### src/rtl/mb16_div_seq.sv
// Sequential signed restoring divider: 2*WIDTH-bit dividend by WIDTH-bit divisor,
// truncating quotient, dividend-signed remainder, saturating on divide-by-zero or overflow.
module mb16_div_seq #(
  parameter int WIDTH = 16
) (
  input  logic                 CLK,
  input  logic                 RST,
  input  logic                 in_valid,
  output logic                 in_ready,
  input  logic [2*WIDTH-1:0]   dividend,
  input  logic [WIDTH-1:0]     divisor,
  output logic                 out_valid,
  input  logic                 out_ready,
  output logic [WIDTH-1:0]     quotient,
  output logic [WIDTH-1:0]     remainder,
  output logic                 dz,
  output logic                 ovf,
  output logic [2*WIDTH-1:0]   dd_q,
  output logic [WIDTH-1:0]     dv_q
);

  localparam int CW = $clog2(WIDTH);
  localparam logic [CW-1:0]    LAST    = CW'(WIDTH - 1);
  localparam logic [WIDTH-1:0] MAX_POS = {1'b0, {(WIDTH-1){1'b1}}};
  localparam logic [WIDTH-1:0] MIN_MAG = {1'b1, {(WIDTH-1){1'b0}}};

  typedef enum logic [1:0] {IDLE, CALC, FIX, DONE} state_t;

  state_t               state_q, state_d;
  logic [2*WIDTH-1:0]   dd_d;
  logic [WIDTH-1:0]     dv_d;
  logic [WIDTH-1:0]     lo_q, lo_d;          // low dividend magnitude bits, consumed MSB first
  logic [WIDTH-1:0]     part_q, part_d;      // partial remainder, always < |divisor|
  logic [WIDTH-1:0]     mag_dv_q, mag_dv_d;
  logic [WIDTH-1:0]     mag_quo_q, mag_quo_d;
  logic [WIDTH-1:0]     quo_q, quo_d;
  logic [WIDTH-1:0]     rem_q, rem_d;
  logic [CW-1:0]        cnt_q, cnt_d;
  logic                 neg_quo_q, neg_quo_d;
  logic                 neg_dd_q, neg_dd_d;
  logic                 dz_q, dz_d;
  logic                 ovf_q, ovf_d;

  logic [2*WIDTH-1:0]   abs_dd;
  logic [WIDTH-1:0]     abs_dv;
  logic [WIDTH:0]       trial;
  logic [WIDTH:0]       diff;
  logic                 post_ovf;
  logic [WIDTH-1:0]     sat_quo;

  always_ff @(posedge CLK or negedge RST) begin
    if (!RST) begin
      state_q   <= IDLE;
      dd_q      <= '0;
      dv_q      <= '0;
      lo_q      <= '0;
      part_q    <= '0;
      mag_dv_q  <= '0;
      mag_quo_q <= '0;
      quo_q     <= '0;
      rem_q     <= '0;
      cnt_q     <= '0;
      neg_quo_q <= 1'b0;
      neg_dd_q  <= 1'b0;
      dz_q      <= 1'b0;
      ovf_q     <= 1'b0;
    end else begin
      state_q   <= state_d;
      dd_q      <= dd_d;
      dv_q      <= dv_d;
      lo_q      <= lo_d;
      part_q    <= part_d;
      mag_dv_q  <= mag_dv_d;
      mag_quo_q <= mag_quo_d;
      quo_q     <= quo_d;
      rem_q     <= rem_d;
      cnt_q     <= cnt_d;
      neg_quo_q <= neg_quo_d;
      neg_dd_q  <= neg_dd_d;
      dz_q      <= dz_d;
      ovf_q     <= ovf_d;
    end
  end

  always_comb begin
    abs_dd   = dividend[2*WIDTH-1] ? -dividend : dividend;
    abs_dv   = divisor[WIDTH-1] ? -divisor : divisor;
    trial    = {part_q, lo_q[WIDTH-1]};
    diff     = trial - {1'b0, mag_dv_q};
    // Magnitude 2^(WIDTH-1) is representable only when the result is negative.
    post_ovf = neg_quo_q ? (mag_quo_q > MIN_MAG) : (mag_quo_q > MAX_POS);
    sat_quo  = neg_quo_q ? MIN_MAG : MAX_POS;

    state_d   = state_q;
    dd_d      = dd_q;
    dv_d      = dv_q;
    lo_d      = lo_q;
    part_d    = part_q;
    mag_dv_d  = mag_dv_q;
    mag_quo_d = mag_quo_q;
    quo_d     = quo_q;
    rem_d     = rem_q;
    cnt_d     = cnt_q;
    neg_quo_d = neg_quo_q;
    neg_dd_d  = neg_dd_q;
    dz_d      = dz_q;
    ovf_d     = ovf_q;

    case (state_q)
      IDLE: begin
        if (in_valid) begin
          dd_d      = dividend;
          dv_d      = divisor;
          lo_d      = abs_dd[WIDTH-1:0];
          part_d    = abs_dd[2*WIDTH-1:WIDTH];
          mag_dv_d  = abs_dv;
          mag_quo_d = '0;
          cnt_d     = '0;
          neg_quo_d = dividend[2*WIDTH-1] ^ divisor[WIDTH-1];
          neg_dd_d  = dividend[2*WIDTH-1];
          dz_d      = (divisor == '0);
          // A quotient needing more than WIDTH magnitude bits is caught before iterating.
          ovf_d     = (divisor != '0) && (abs_dd[2*WIDTH-1:WIDTH] >= abs_dv);
          state_d   = ((divisor == '0) || (abs_dd[2*WIDTH-1:WIDTH] >= abs_dv)) ? FIX : CALC;
        end
      end
      CALC: begin
        part_d    = diff[WIDTH] ? trial[WIDTH-1:0] : diff[WIDTH-1:0];
        mag_quo_d = {mag_quo_q[WIDTH-2:0], ~diff[WIDTH]};
        lo_d      = {lo_q[WIDTH-2:0], 1'b0};
        cnt_d     = cnt_q + 1'b1;
        if (cnt_q == LAST) state_d = FIX;
      end
      FIX: begin
        if (dz_q) begin
          quo_d = sat_quo;
          rem_d = dd_q[WIDTH-1:0];
        end else if (ovf_q || post_ovf) begin
          ovf_d = 1'b1;
          quo_d = sat_quo;
          rem_d = '0;
        end else begin
          quo_d = neg_quo_q ? -mag_quo_q : mag_quo_q;
          rem_d = neg_dd_q ? -part_q : part_q;
        end
        state_d = DONE;
      end
      DONE: begin
        if (out_ready) state_d = IDLE;
      end
      default: state_d = IDLE;
    endcase
  end

  always_comb begin
    in_ready  = (state_q == IDLE);
    out_valid = (state_q == DONE);
    quotient  = quo_q;
    remainder = rem_q;
    dz        = dz_q;
    ovf       = ovf_q;
  end

endmodule

### config.mk
export PLATFORM = ihp-sg13g2
export DESIGN_NAME = mb16_div_seq
export DESIGN_NICKNAME = d
export VERILOG_FILES = /design/src/rtl/mb16_div_seq.sv
export SDC_FILE = /design/constraint.sdc
export NUM_CORES = 1
export LEC_CHECK = 0
export BUFFER_PORTS_ARGS = -buffer_cell sg13g2_buf_2
export CORE_MARGIN = 20
export CORE_UTILIZATION = 35
export DETAILED_ROUTE_END_ITERATION = 6
export PLACE_DENSITY = 0.61
export REMOVE_ABC_BUFFERS = 1
export SLEW_MARGIN = 20
export SYNTH_ARGS = -nofsm -noshare
export SYNTH_HDL_FRONTEND = slang
export SYNTH_SLANG_ARGS = --single-unit
### constraint.sdc
create_clock -name CLK -period 2.36 [get_ports CLK]
set_input_delay 0.236 -clock CLK [delete_from_list [all_inputs] [get_ports CLK]]
set_output_delay 0.236 -clock CLK [all_outputs]
set_load 0.01 [all_outputs]
Word level (Yosys, flattened, before mapping):

Cells that the tools add are included.
W data, S select, Z words.

* register bits after elaboration: 154
* output and inout bits: 84
* input port bits: 52

* equality and inequality tests: 9
* reductions and logical operators: 12
* bitwise logic cells: 2
* order comparisons: 3
* multiplexer cells: 28
* $add $sub $neg: 6

Operators by type and width (number)
* $mux W16: 12
* $pmux W16 S2: 3
* $neg A16 Y16: 3
* $mux W32: 1
* $neg A32 Y32: 1
* $sub A17 B16 Y17: 1
* $ge A16 B16 Y1: 1
* $gt A16 B15 Y1 const B: 1
* $gt A16 B16 Y1 const B: 1
* $logic_not A16 Y1: 1
* $reduce_bool A16 Y1: 1
* $mux W2: 4
* $ne A2 B2 Y1 const B: 4
* $pmux W2 S4: 1
* $pmux W4 S2: 1
* $add A4 B1 Y4 const B: 1
* $eq A2 B2 Y1 const B: 2
* $eq A4 B4 Y1 const B: 1
* $mux W1: 4
* $mux W4: 1
* $reduce_and A2 Y1: 2
* $reduce_and A4 Y1: 1
* $reduce_bool A2 Y1: 2
* $reduce_and A3 Y1: 1
* 8 further kinds: 9

Depth between registers and ports, before layout:

Gate-level depths: netlist of the first run.

* word-level depth: 7
* gate-level depth with buffers: 16
* mapped depth without buffers: 12

Least setup slack after synthesis of the first run:

Ideal clock, no wire load.

* path kind: input port to flip-flop
* start point: input port divisor[0]
* end point: register state_q[1]
* data arrival time: 2.047 ns
* stages: 15
* path slack: 0.175 ns
* required time: 2.222 ns
* buffers on the path: 3
* cells stage by stage: buf_4 or4_1 buf_4 nor4_2 nand3b_1 or2_1 or3_1 buf_4 nand2_2 xor2_1 nor2b_1 o21ai_1 nor4_2 o21ai_1 a221oi_1

* word-level cells in the longest chain between the ends: 7
* elaborated cells on any way between the ends: 8

Ends and longest elaborated chain
* start, declared: line 11 `input logic [WIDTH-1:0] divisor,`
* $neg A16 Y16: line 87 `abs_dv = divisor[WIDTH-1] ? -divisor : divisor;`
* $mux W16: line 87
* $ge A16 B16 Y1: line 124 `state_d = ((divisor == '0) || (abs_dd[2*WIDTH-1:WIDTH] >= abs_dv)) ? FIX : CALC;`
* $logic_or A1 B1 Y1 *: line 124
* $mux W2 *: line 124
* $mux W2 *: line 111 `if (in_valid) begin`
* $pmux W2 S4 *: line 109 `case (state_q)`
* end signal, assigned: line 68 `state_q <= state_d;`
* end, declared: line 29 `state_t state_q, state_d;`

Mark *: on every way between the ends. The rest lies on a longest branch, timed or not. The select of a mux whose other input is x is not followed.
A chain may end at the register's enable or synchronous reset.

Worst setup path after layout of the first run:

* start point: input port dividend[8]
* end point: register state_q[1]

* word-level cells in the longest chain between the ends: 7

Ends and longest elaborated chain
* start, declared: line 10 `input logic [2*WIDTH-1:0] dividend,`
* $neg A32 Y32: line 86 `abs_dd = dividend[2*WIDTH-1] ? -dividend : dividend;`
* $mux W32: line 86
* $ge A16 B16 Y1: line 124
* $logic_or A1 B1 Y1: line 124
* $mux W2: line 124
* $mux W2: line 111
* $pmux W2 S4: line 109

Every way passes these cells. The select of a mux whose other input is x is not followed.

==> out/metrics.csv, run 1 <==
metric,value,unit
Peak supply drop,0.0115,V
fin crit share,0.916,
Post-Syn Area,17200,sq um
Clock Root Buffer,buf_8,
Hold Crit Class,in -> reg,
final routed DRC violation total,0,
MaxCap Viol Count,0,
diode count,0,
Final Hold Fails,0,
Worst-Skew Late Latency,0.38,ns
Startpoint Class,primary input,
Mean Syn Cell Area,15.0,sq um
Die ar.,68500,sq um
gr usage total,0.0761,
slew of the pin with the lowest slew margin,0.442,ns
vias,8868,
row count,57,
post-synth cell types,31,
core area,47700,sq um
Longest Clk Path Bufs,3,
vias per cell,6.22,
drt pass-1 iters,5,
port bufs,135,
P_leak,1810,nW
share of layout cells above drive strength 1,0.146,
"wirelength, routed",39900,um
Initial Utilization,0.361,
"Req. time, crit path",2.57,ns
IO Count,136,
"Top FF cell, synth",dfrbpq_1,
H-tree depth,5,
final slew viol count,0,
top-count cell post-synth,o21ai_1,
tapcell count,0,
Peak Freq,0.463,GHz
largest net degree at the start of global routing,17,
Chip Height,262,um
multi-input logic area,8590,sq um
top cell type's share of synthesized area,0.433,
"area leader, netlist",dfrbpq_1,
Synth-to-Final Area Change,19.8,%
final RePlAce weighted congestion,0.530,
synth warn,1,
failing checks,fanout limit,
FILL cells,2956,
total negative setup slack,0,ns
clk sink count,152,
TritonCTS clock tree,done,
Die Wd,262,um
Num CTS Buffers,49,
Final setup viols,0,
Gate Count Post-Synth,1147,
slew margin rel.,0.824,
Clock Skew,0.0159,ns
post-route ant nets,0,
initial antenna violation count,0,
first-pass GRT wire length,61300,um
flip-flop and latch area,7450,sq um
hold slack,0.0470,ns
detailed-placement wirelength estimate,31700,um
GR Overflow Total,0,
Power Dens Cells,644,nW/um^2
WL/cell,28.0,um
largest cells by area after synthesis,"dfrbpq_1 43%, o21ai_1 8.4%, mux2_1 5.0%",
utilization after layout,0.432,
status,finished with violations,
minimum clock period,2.16,ns
crit path capture type,register,
DRT iter0 DRCs,387,
WP data arrival,2.37,ns
Synth top cells by count,"159 x o21ai_1, 152 x dfrbpq_1, 117 x nand2_1",
"Net count, final",1472,
register area share after synthesis,0.433,
CP Class,in -> reg,
clock slew at reported path FFs,0.03,ns
RSZ-0062 raised after global routing,no,
power consumption,13.3,mW
Crit Path Max Fanout,5,
Synth Register Bits,152,
max-fanout violation count,1,
vias in the first global route,9057,
cell type report:
class | instances | share of cell area
multi-input cells | 829 | 0.417
flip-flops and latches | 152 | 0.361
repair buffers | 336 | 0.133
clock buffers | 49 | 0.0730
inverters | 52 | 0.0137
clock inverters | 8 | 0.00211
flip-flops by register name, indices dropped and copies added (netlist names):
name and cells:
ovf 1, dv_q 16, lo_q 16, dz 1, mag_dv_q 15, state_q 2
part_q 16, neg_quo_q 1, dd_q 32, mag_quo_q 16, remainder 16, cnt_q 4
quotient 16
where the power goes:
part | total, mW | switching [mW] | internal, mW
combinational | 4.65 | 2.59 | 2.07
clock | 2.96 | 0.940 | 2.02
sequential | 5.65 | 0.559 | 5.09
total | 13.3 | 4.09 | 9.18
through the flow:
| stage | setup slack [ns] | std cells | area (sq um) |
|---|---|---|---|
| floorplan | -0.354 | 1033 | 16300 |
| CTS | 0.000553 | 1424 | 20600 |
| detailed placement | -0.358 | 1367 | 19000 |
| global placement | -0.314 | 1367 | 19000 |
| finish | 0.199 | 1426 | 20600 |
| global route | 0.000106 | 1426 | 20600 |
final timing paths:
check | start | end | slack (ns) | cells past startpoint
setup reg to reg | lo_q[15] | part_q[13] | 0.20 | 15
setup / recovery | dividend[8] | state_q[1] | 0.20 | 16
hold reg to reg | quotient[11] | quotient[11] | 0.28 | 2
min in group asynchronous | RST | part_q[15] | 0.28 | 2
max in group asynchronous | RST | part_q[1] | 1.52 | 4
hold / removal | out_ready | state_q[1] | 0.05 | 2
worst max-delay path, cell delays in order:
cell      delay, ns
buf_2          0.07
nor4_2         0.23
buf_2          0.14
nand3b_1       0.12
buf_4          0.12
nor4_2         0.11
buf_2          0.13
and4_1         0.17
nand2b_2       0.11
xnor2_1        0.12
nand3_1        0.10
o21ai_1        0.06
o21ai_1        0.13
nor4_2         0.22
o21ai_1        0.12
a221oi_1       0.18
cell families (layout without fill, tap and decap cells):
family,after synthesis,in the layout,synth area share
AO/OA/AOI/OAI,302,302,0.171
XOR/XNOR,80,80,0.0675
buffers and inverters,166,445,0.0692
flip-flops,152,152,0.433
multiplexers,47,47,0.0496
AND/OR/NAND/NOR,400,400,0.210
cell usage in the layout, fill, tap and decap left out, types with 2 or more instances in the layout:
| master | count |
|---|---|
| xor2_1 | 28 |
| o21ai_1 | 159 |
| buf_1 | 187 |
| dfrbpq_1 | 152 |
| a21oi_1 | 56 |
| nand2_1 | 117 |
| and4_1 | 3 |
| a22oi_1 | 69 |
| and3_1 | 3 |
| inv_1 | 60 |
| or2_1 | 17 |
| nor3_1 | 22 |
| or4_1 | 17 |
| a221oi_1 | 10 |
| nand3_1 | 43 |
| and2_1 | 11 |
| nand2b_2 | 2 |
| nand3b_1 | 9 |
| nand2b_1 | 37 |
| nor2_1 | 52 |
| buf_2 | 145 |
| nand4_1 | 11 |
| mux2_1 | 47 |
| buf_4 | 3 |
| xnor2_1 | 52 |
| nor4_2 | 5 |
| nor4_1 | 5 |
| nor2b_1 | 33 |
| buf_8 | 34 |
| buf_16 | 16 |
| a21o_1 | 7 |
| or3_1 | 11 |
timing repair:
item,4_1_cts,5_1_grt
setup endpoints to repair,0,36
gates resized for setup,0,4
setup buffers,0,2
hold buffers,0,0
per-layer routing:
| metal | track usage | vias to the layer above | wire (um) |
|---|---|---|---|
| Metal5 | 0 | - | 12 |
| Metal4 | 0 | 2 | 895 |
| Metal3 | 0.131 | 187 | 19100 |
| Metal2 | 0.178 | 4046 | 19900 |
| Metal1 | - | 4633 | - |
No activity file was read; power rests on OpenSTA's default activity.
==> run 2, diff against run 1 <==
Settings changed: CAP_MARGIN from default to 10, PLACE_DENSITY 0.61 to 0.63.
Clock period 2.36 ns to 1.8 ns, I/O delays scaled along.
==> out/metrics.csv, run 2 (synthesis gave the netlist of run 1 again) <==
metric,value,unit
port bufs,135,
Final Hold Fails,0,
post-route ant nets,0,
P_leak,1710,nW
CP Class,reg -> reg,
Min-Delay Path Depth,2,
row count,57,
clk sink count,152,
Chip Height,262,um
GR Overflow Total,0,
first-pass GRT wire length,65000,um
Power Dens Cells,827,nW/um^2
R2R cell count,17,
Clock Root Buffer,buf_8,
TritonCTS clock tree,done,
DRT iter0 DRCs,596,
vias per cell,5.93,
r2r setup slk,-0.35,ns
"wirelength, routed",42400,um
share of layout cells above drive strength 1,0.167,
Num CTS Buffers,49,
hold endpoint,dd_q[27],
"commonest non-fill, non-tap cells in the layout","378 x buf_1, 164 x buf_2, 159 x o21ai_1, 149 x dfrbpq_1, 116 x nand2_1",
slew of the pin with the lowest slew margin,0.344,ns
vias in the first global route,9705,
Hold Crit Class,in -> reg,
final routed DRC violation total,0,
tapcell count,0,
Int Power,13.1,mW
final RePlAce weighted congestion,0.528,
Die Wd,262,um
initial antenna violation count,0,
FF-to-FF End,part_q[5],
Final setup viols,50,
slew margin rel.,0.863,
max reg flops,32,
vias,9802,
crit path capture type,register,
part of the power in registers,0.389,
max-fanout violation count,1,
MaxCap Viol Count,0,
drt pass-1 iters,5,
Net Sw Frac,0.306,
status,finished with violations,
WL Metal3,19200,um
failing checks,"fanout limit, setup timing",
Crit Path Max Fanout,8,
total negative setup slack,-7.57,ns
Largest Register,dd_q,
"commonest non-fill, non-tap cell in the layout",buf_1,
Metal4 Wirelength,1690,um
H-tree depth,5,
largest net degree at the start of global routing,17,
Peak Freq,0.466,GHz
Die ar.,68500,sq um
Metal2 Wirelength,21500,um
clock slew at reported path FFs,0.03,ns
RSZ-0062 raised after global routing,yes,
Clock Skew,0.0170,ns
Synth-to-Final Area Change,32.7,%
minimum clock period,2.15,ns
Critical R2R Launch,mag_dv_q[1],
FILL cells,2815,
fin crit share,1.19,
Longest Clk Path Bufs,3,
Worst-Skew Late Latency,0.38,ns
HP Start,dividend[27],
IO Count,136,
"Req. time, crit path",2.04,ns
WL/cell,25.6,um
Startpoint Class,register,
diode count,0,
Peak supply drop,0.0111,V
detailed-placement wirelength estimate,32700,um
Gate power share,0.406,
utilization after layout,0.479,
final slew viol count,0,
gr usage total,0.0803,
"Net count, final",1700,
Initial Utilization,0.361,
NetSw,5.78,mW
WP data arrival,2.39,ns
core area,47700,sq um
final worst slack,-0.345,ns
Clk pwr share,0.205,
## run 2: through the flow
stage / instances / worst slack [ns] / hold WS, ns / cell area (sq um) / power (mW)
finish: 1654 / -0.345 / 0.0327 / 22800 / 18.9
CTS: 1660 / -0.248 / 0.00789 / 22700 / 18.7
global route: 1654 / -0.489 / 0.00826 / 22800 / 20.0
floorplan: 1033 / -0.914 / 0.261 / 16300 / 11.1
global placement: 1515 / -0.808 / 0.272 / 20200 / 13.9
detailed placement: 1515 / -0.848 / 0.276 / 20200 / 14.0
## run 2: layout make-up
type | instances | area (sq um) | share of cell area
Inverter | 52 | 283 | 0.0124
Timing Repair Buffer | 564 | 4800 | 0.210
Clock buffer | 49 | 1500 | 0.0659
Multi-Input combinational cell | 829 | 8740 | 0.383
Clock inverter | 8 | 43.5 | 0.00191
Sequential cell | 152 | 7450 | 0.326
## run 2: critical path, cell delays in order, from the launching register on
cell and delay (ns):
dfrbpq_2 0.18, buf_2 0.08, nand2b_1 0.05, nand2b_1 0.09, a221oi_1 0.19, buf_2 0.13, a21o_1 0.14, a221oi_1 0.11
nor3_2 0.14, a21oi_2 0.09, o21ai_1 0.12, a21oi_1 0.09, xor2_1 0.13, buf_8 0.13, buf_1 0.09, buf_8 0.08
or4_1 0.15, nand3_1 0.04
## run 2: per-layer routing
layer   track usage  part of all wire  vias to the layer above
Metal2        0.195              0.51                     4417
Metal5            0                 0                        -
Metal3        0.131              0.45                      273
Metal4      0.00145             0.040                        0
Metal1            -                 -                     5112
## run 2: repair_timing
action / in CTS / in global routing
endpoints found under the hold margin: 1 / 0
pin swaps: 42 / 38
hold buffers: 1 / 0
setup buffers: 93 / 15
setup endpoints to repair: 50 / 51
gates resized for setup: 43 / 28
## run 2: power groups by stage
| stage | clock network [mW] | registers, mW | logic (mW) |
|---|---|---|---|
| after floorplan | 0 | 7.55 | 3.59 |
| after CTS | 3.90 | 7.35 | 7.42 |
| after global routing | 4.08 | 7.48 | 8.47 |
| after global placement | 0 | 7.34 | 6.54 |
| final | 3.87 | 7.35 | 7.66 |
| after detailed placement | 0 | 7.37 | 6.66 |
## run 2: worst max path at each step
stage	start	to	slack, ns
floorplan	state_q[0]	dd_q[17]	-0.91
global placement	dividend[8]	state_q[1]	-0.81
detailed placement	dividend[8]	state_q[1]	-0.85
CTS	mag_dv_q[1]	part_q[4]	-0.25
global route	mag_dv_q[1]	part_q[2]	-0.49
finish	mag_dv_q[1]	part_q[5]	-0.35
==> run 3, diff against run 2 <==
Settings changed: RECOVER_POWER from default to 25.
==> out/metrics.csv, run 3 (synthesis gave the netlist of run 1 again) <==
metric,value,unit
"commonest non-fill, non-tap cell in the layout",buf_1,
"Net count, final",1700,
Hold Crit Class,in -> reg,
Final Hold Fails,0,
Peak Freq,0.466,GHz
detailed-placement wirelength estimate,32700,um
"wirelength, routed",42400,um
Initial Utilization,0.361,
Critical-path top delay cell,a221oi_1,
fin crit share,1.19,
Longest Clk Path Bufs,3,
WP data arrival,2.39,ns
port bufs,135,
Num CTS Buffers,49,
Worst Path Buf+Inv,5,
diode count,0,
H-tree depth,5,
Crit Path Max Fanout,8,
utilization after layout,0.479,
vias in the first global route,9705,
Die Wd,262,um
CP Class,reg -> reg,
Die ar.,68500,sq um
drt pass-1 iters,5,
slew of the pin with the lowest slew margin,0.344,ns
max reg flops,32,
design area,22800,sq um
Final setup viols,50,
"commonest non-fill, non-tap cells in the layout","380 x buf_1, 162 x buf_2, 159 x o21ai_1, 149 x dfrbpq_1, 116 x nand2_1",
Chip Height,262,um
tapcell count,0,
P_leak,1710,nW
minimum clock period,2.15,ns
MaxCap Viol Count,0,
clock slew at reported path FFs,0.03,ns
dpl cell area,20200,sq um
Power Dens Cells,827,nW/um^2
power consumption,18.9,mW
largest net degree at the start of global routing,17,
IO Count,136,
"Req. time, crit path",2.04,ns
final RePlAce weighted congestion,0.528,
GR Overflow Total,0,
Setup WS pre-CTS,-0.848,ns
vias per cell,5.93,
max-fanout violation count,1,
WL/cell,25.6,um
TritonCTS clock tree,done,
status,finished with violations,
max incr delay on CP,0.19,ns
final routed DRC violation total,0,
hold slack,0.0324,ns
first-pass GRT wire length,65000,um
DRT iter0 DRCs,596,
crit path capture type,register,
cell family with most CP delay,compound AO/OA/AOI/OAI gates,
Largest Register,dd_q,
initial antenna violation count,0,
failing checks,"fanout limit, setup timing",
Startpoint Class,register,
Synth-to-Final Area Change,32.7,%
row count,57,
clk sink count,152,
gr usage total,0.0803,
Peak supply drop,0.0141,V
final slew viol count,0,
CP cell instances,buf_2 -> nand2b_1 -> nand2b_1 -> a221oi_1 -> buf_2 -> a21o_1 -> a221oi_1 -> nor3_2 -> a21oi_2 -> o21ai_1 -> a21oi_1 -> xor2_1 -> buf_8 -> buf_1 -> buf_8 -> or4_1 -> nand3_1,
RSZ-0062 raised after global routing,yes,
Worst-Skew Late Latency,0.38,ns
vias,9808,
Clock Skew,0.0170,ns
final worst slack,-0.345,ns
core area,47700,sq um
slew margin rel.,0.863,
Clock Root Buffer,buf_8,
post-route ant nets,0,
share of layout cells above drive strength 1,0.166,
-- run 3: metrics by stage --
stage / std cells / setup TNS (ns)
after detailed placement: 1515 / -11.07
after floorplan: 1033 / -86.06
after global routing: 1654 / -14.17
after global placement: 1515 / -9.98
final: 1654 / -7.59
after CTS: 1660 / -4.09
-- run 3: final timing paths --
check	from	end	depth (start not counted)	slack, ns
worst min register to register	quotient[10]	quotient[10]	2	0.28
min in group asynchronous	RST	dd_q[13]	2	0.34
worst max-delay path	mag_dv_q[1]	part_q[5]	17	-0.35
max in group asynchronous	RST	dd_q[1]	4	0.94
worst min-delay path	in_valid	state_q[1]	3	0.03
worst max register to register	mag_dv_q[1]	part_q[5]	17	-0.35
-- run 3: routing by layer --
layer   part of all wire  routed length [um]  GRT usage
Metal5                 0                   0          0
Metal4             0.039                1660    0.00145
Metal3              0.45               19200      0.131
Metal2              0.51               21500      0.195
-- run 3: area by class of cell --
type / count / area (sq um)
Clock buffer: 49 / 1500
Clock inverter: 8 / 43.5
Fill cell: 2815 / 24900
Inverter: 52 / 283
Multi-Input combinational cell: 829 / 8740
Sequential cell: 152 / 7450
Timing Repair Buffer: 564 / 4800
-- run 3: power breakdown --
part           internal (mW)  switching [mW]  total, mW
clock                   2.65            1.22       3.87
sequential              6.68           0.669       7.35
combinational           3.77            3.89       7.66
-- run 3: timing repair --
action,4_1_cts,5_1_grt
pin swaps,42,38
hold buffers,1,0
hold endpoints to repair,1,0
setup buffers,93,15
resized for setup,43,28
endpoints found under the setup margin,50,51
-- run 3: worst reg2reg max path, delay by kind of cell (launching register included) --
family          cells  stage delay, ns
simple gates        5            0.47
compound gates      6            0.75
flops               1            0.18
buf+inv             5            0.51
xor+xnor            1            0.13
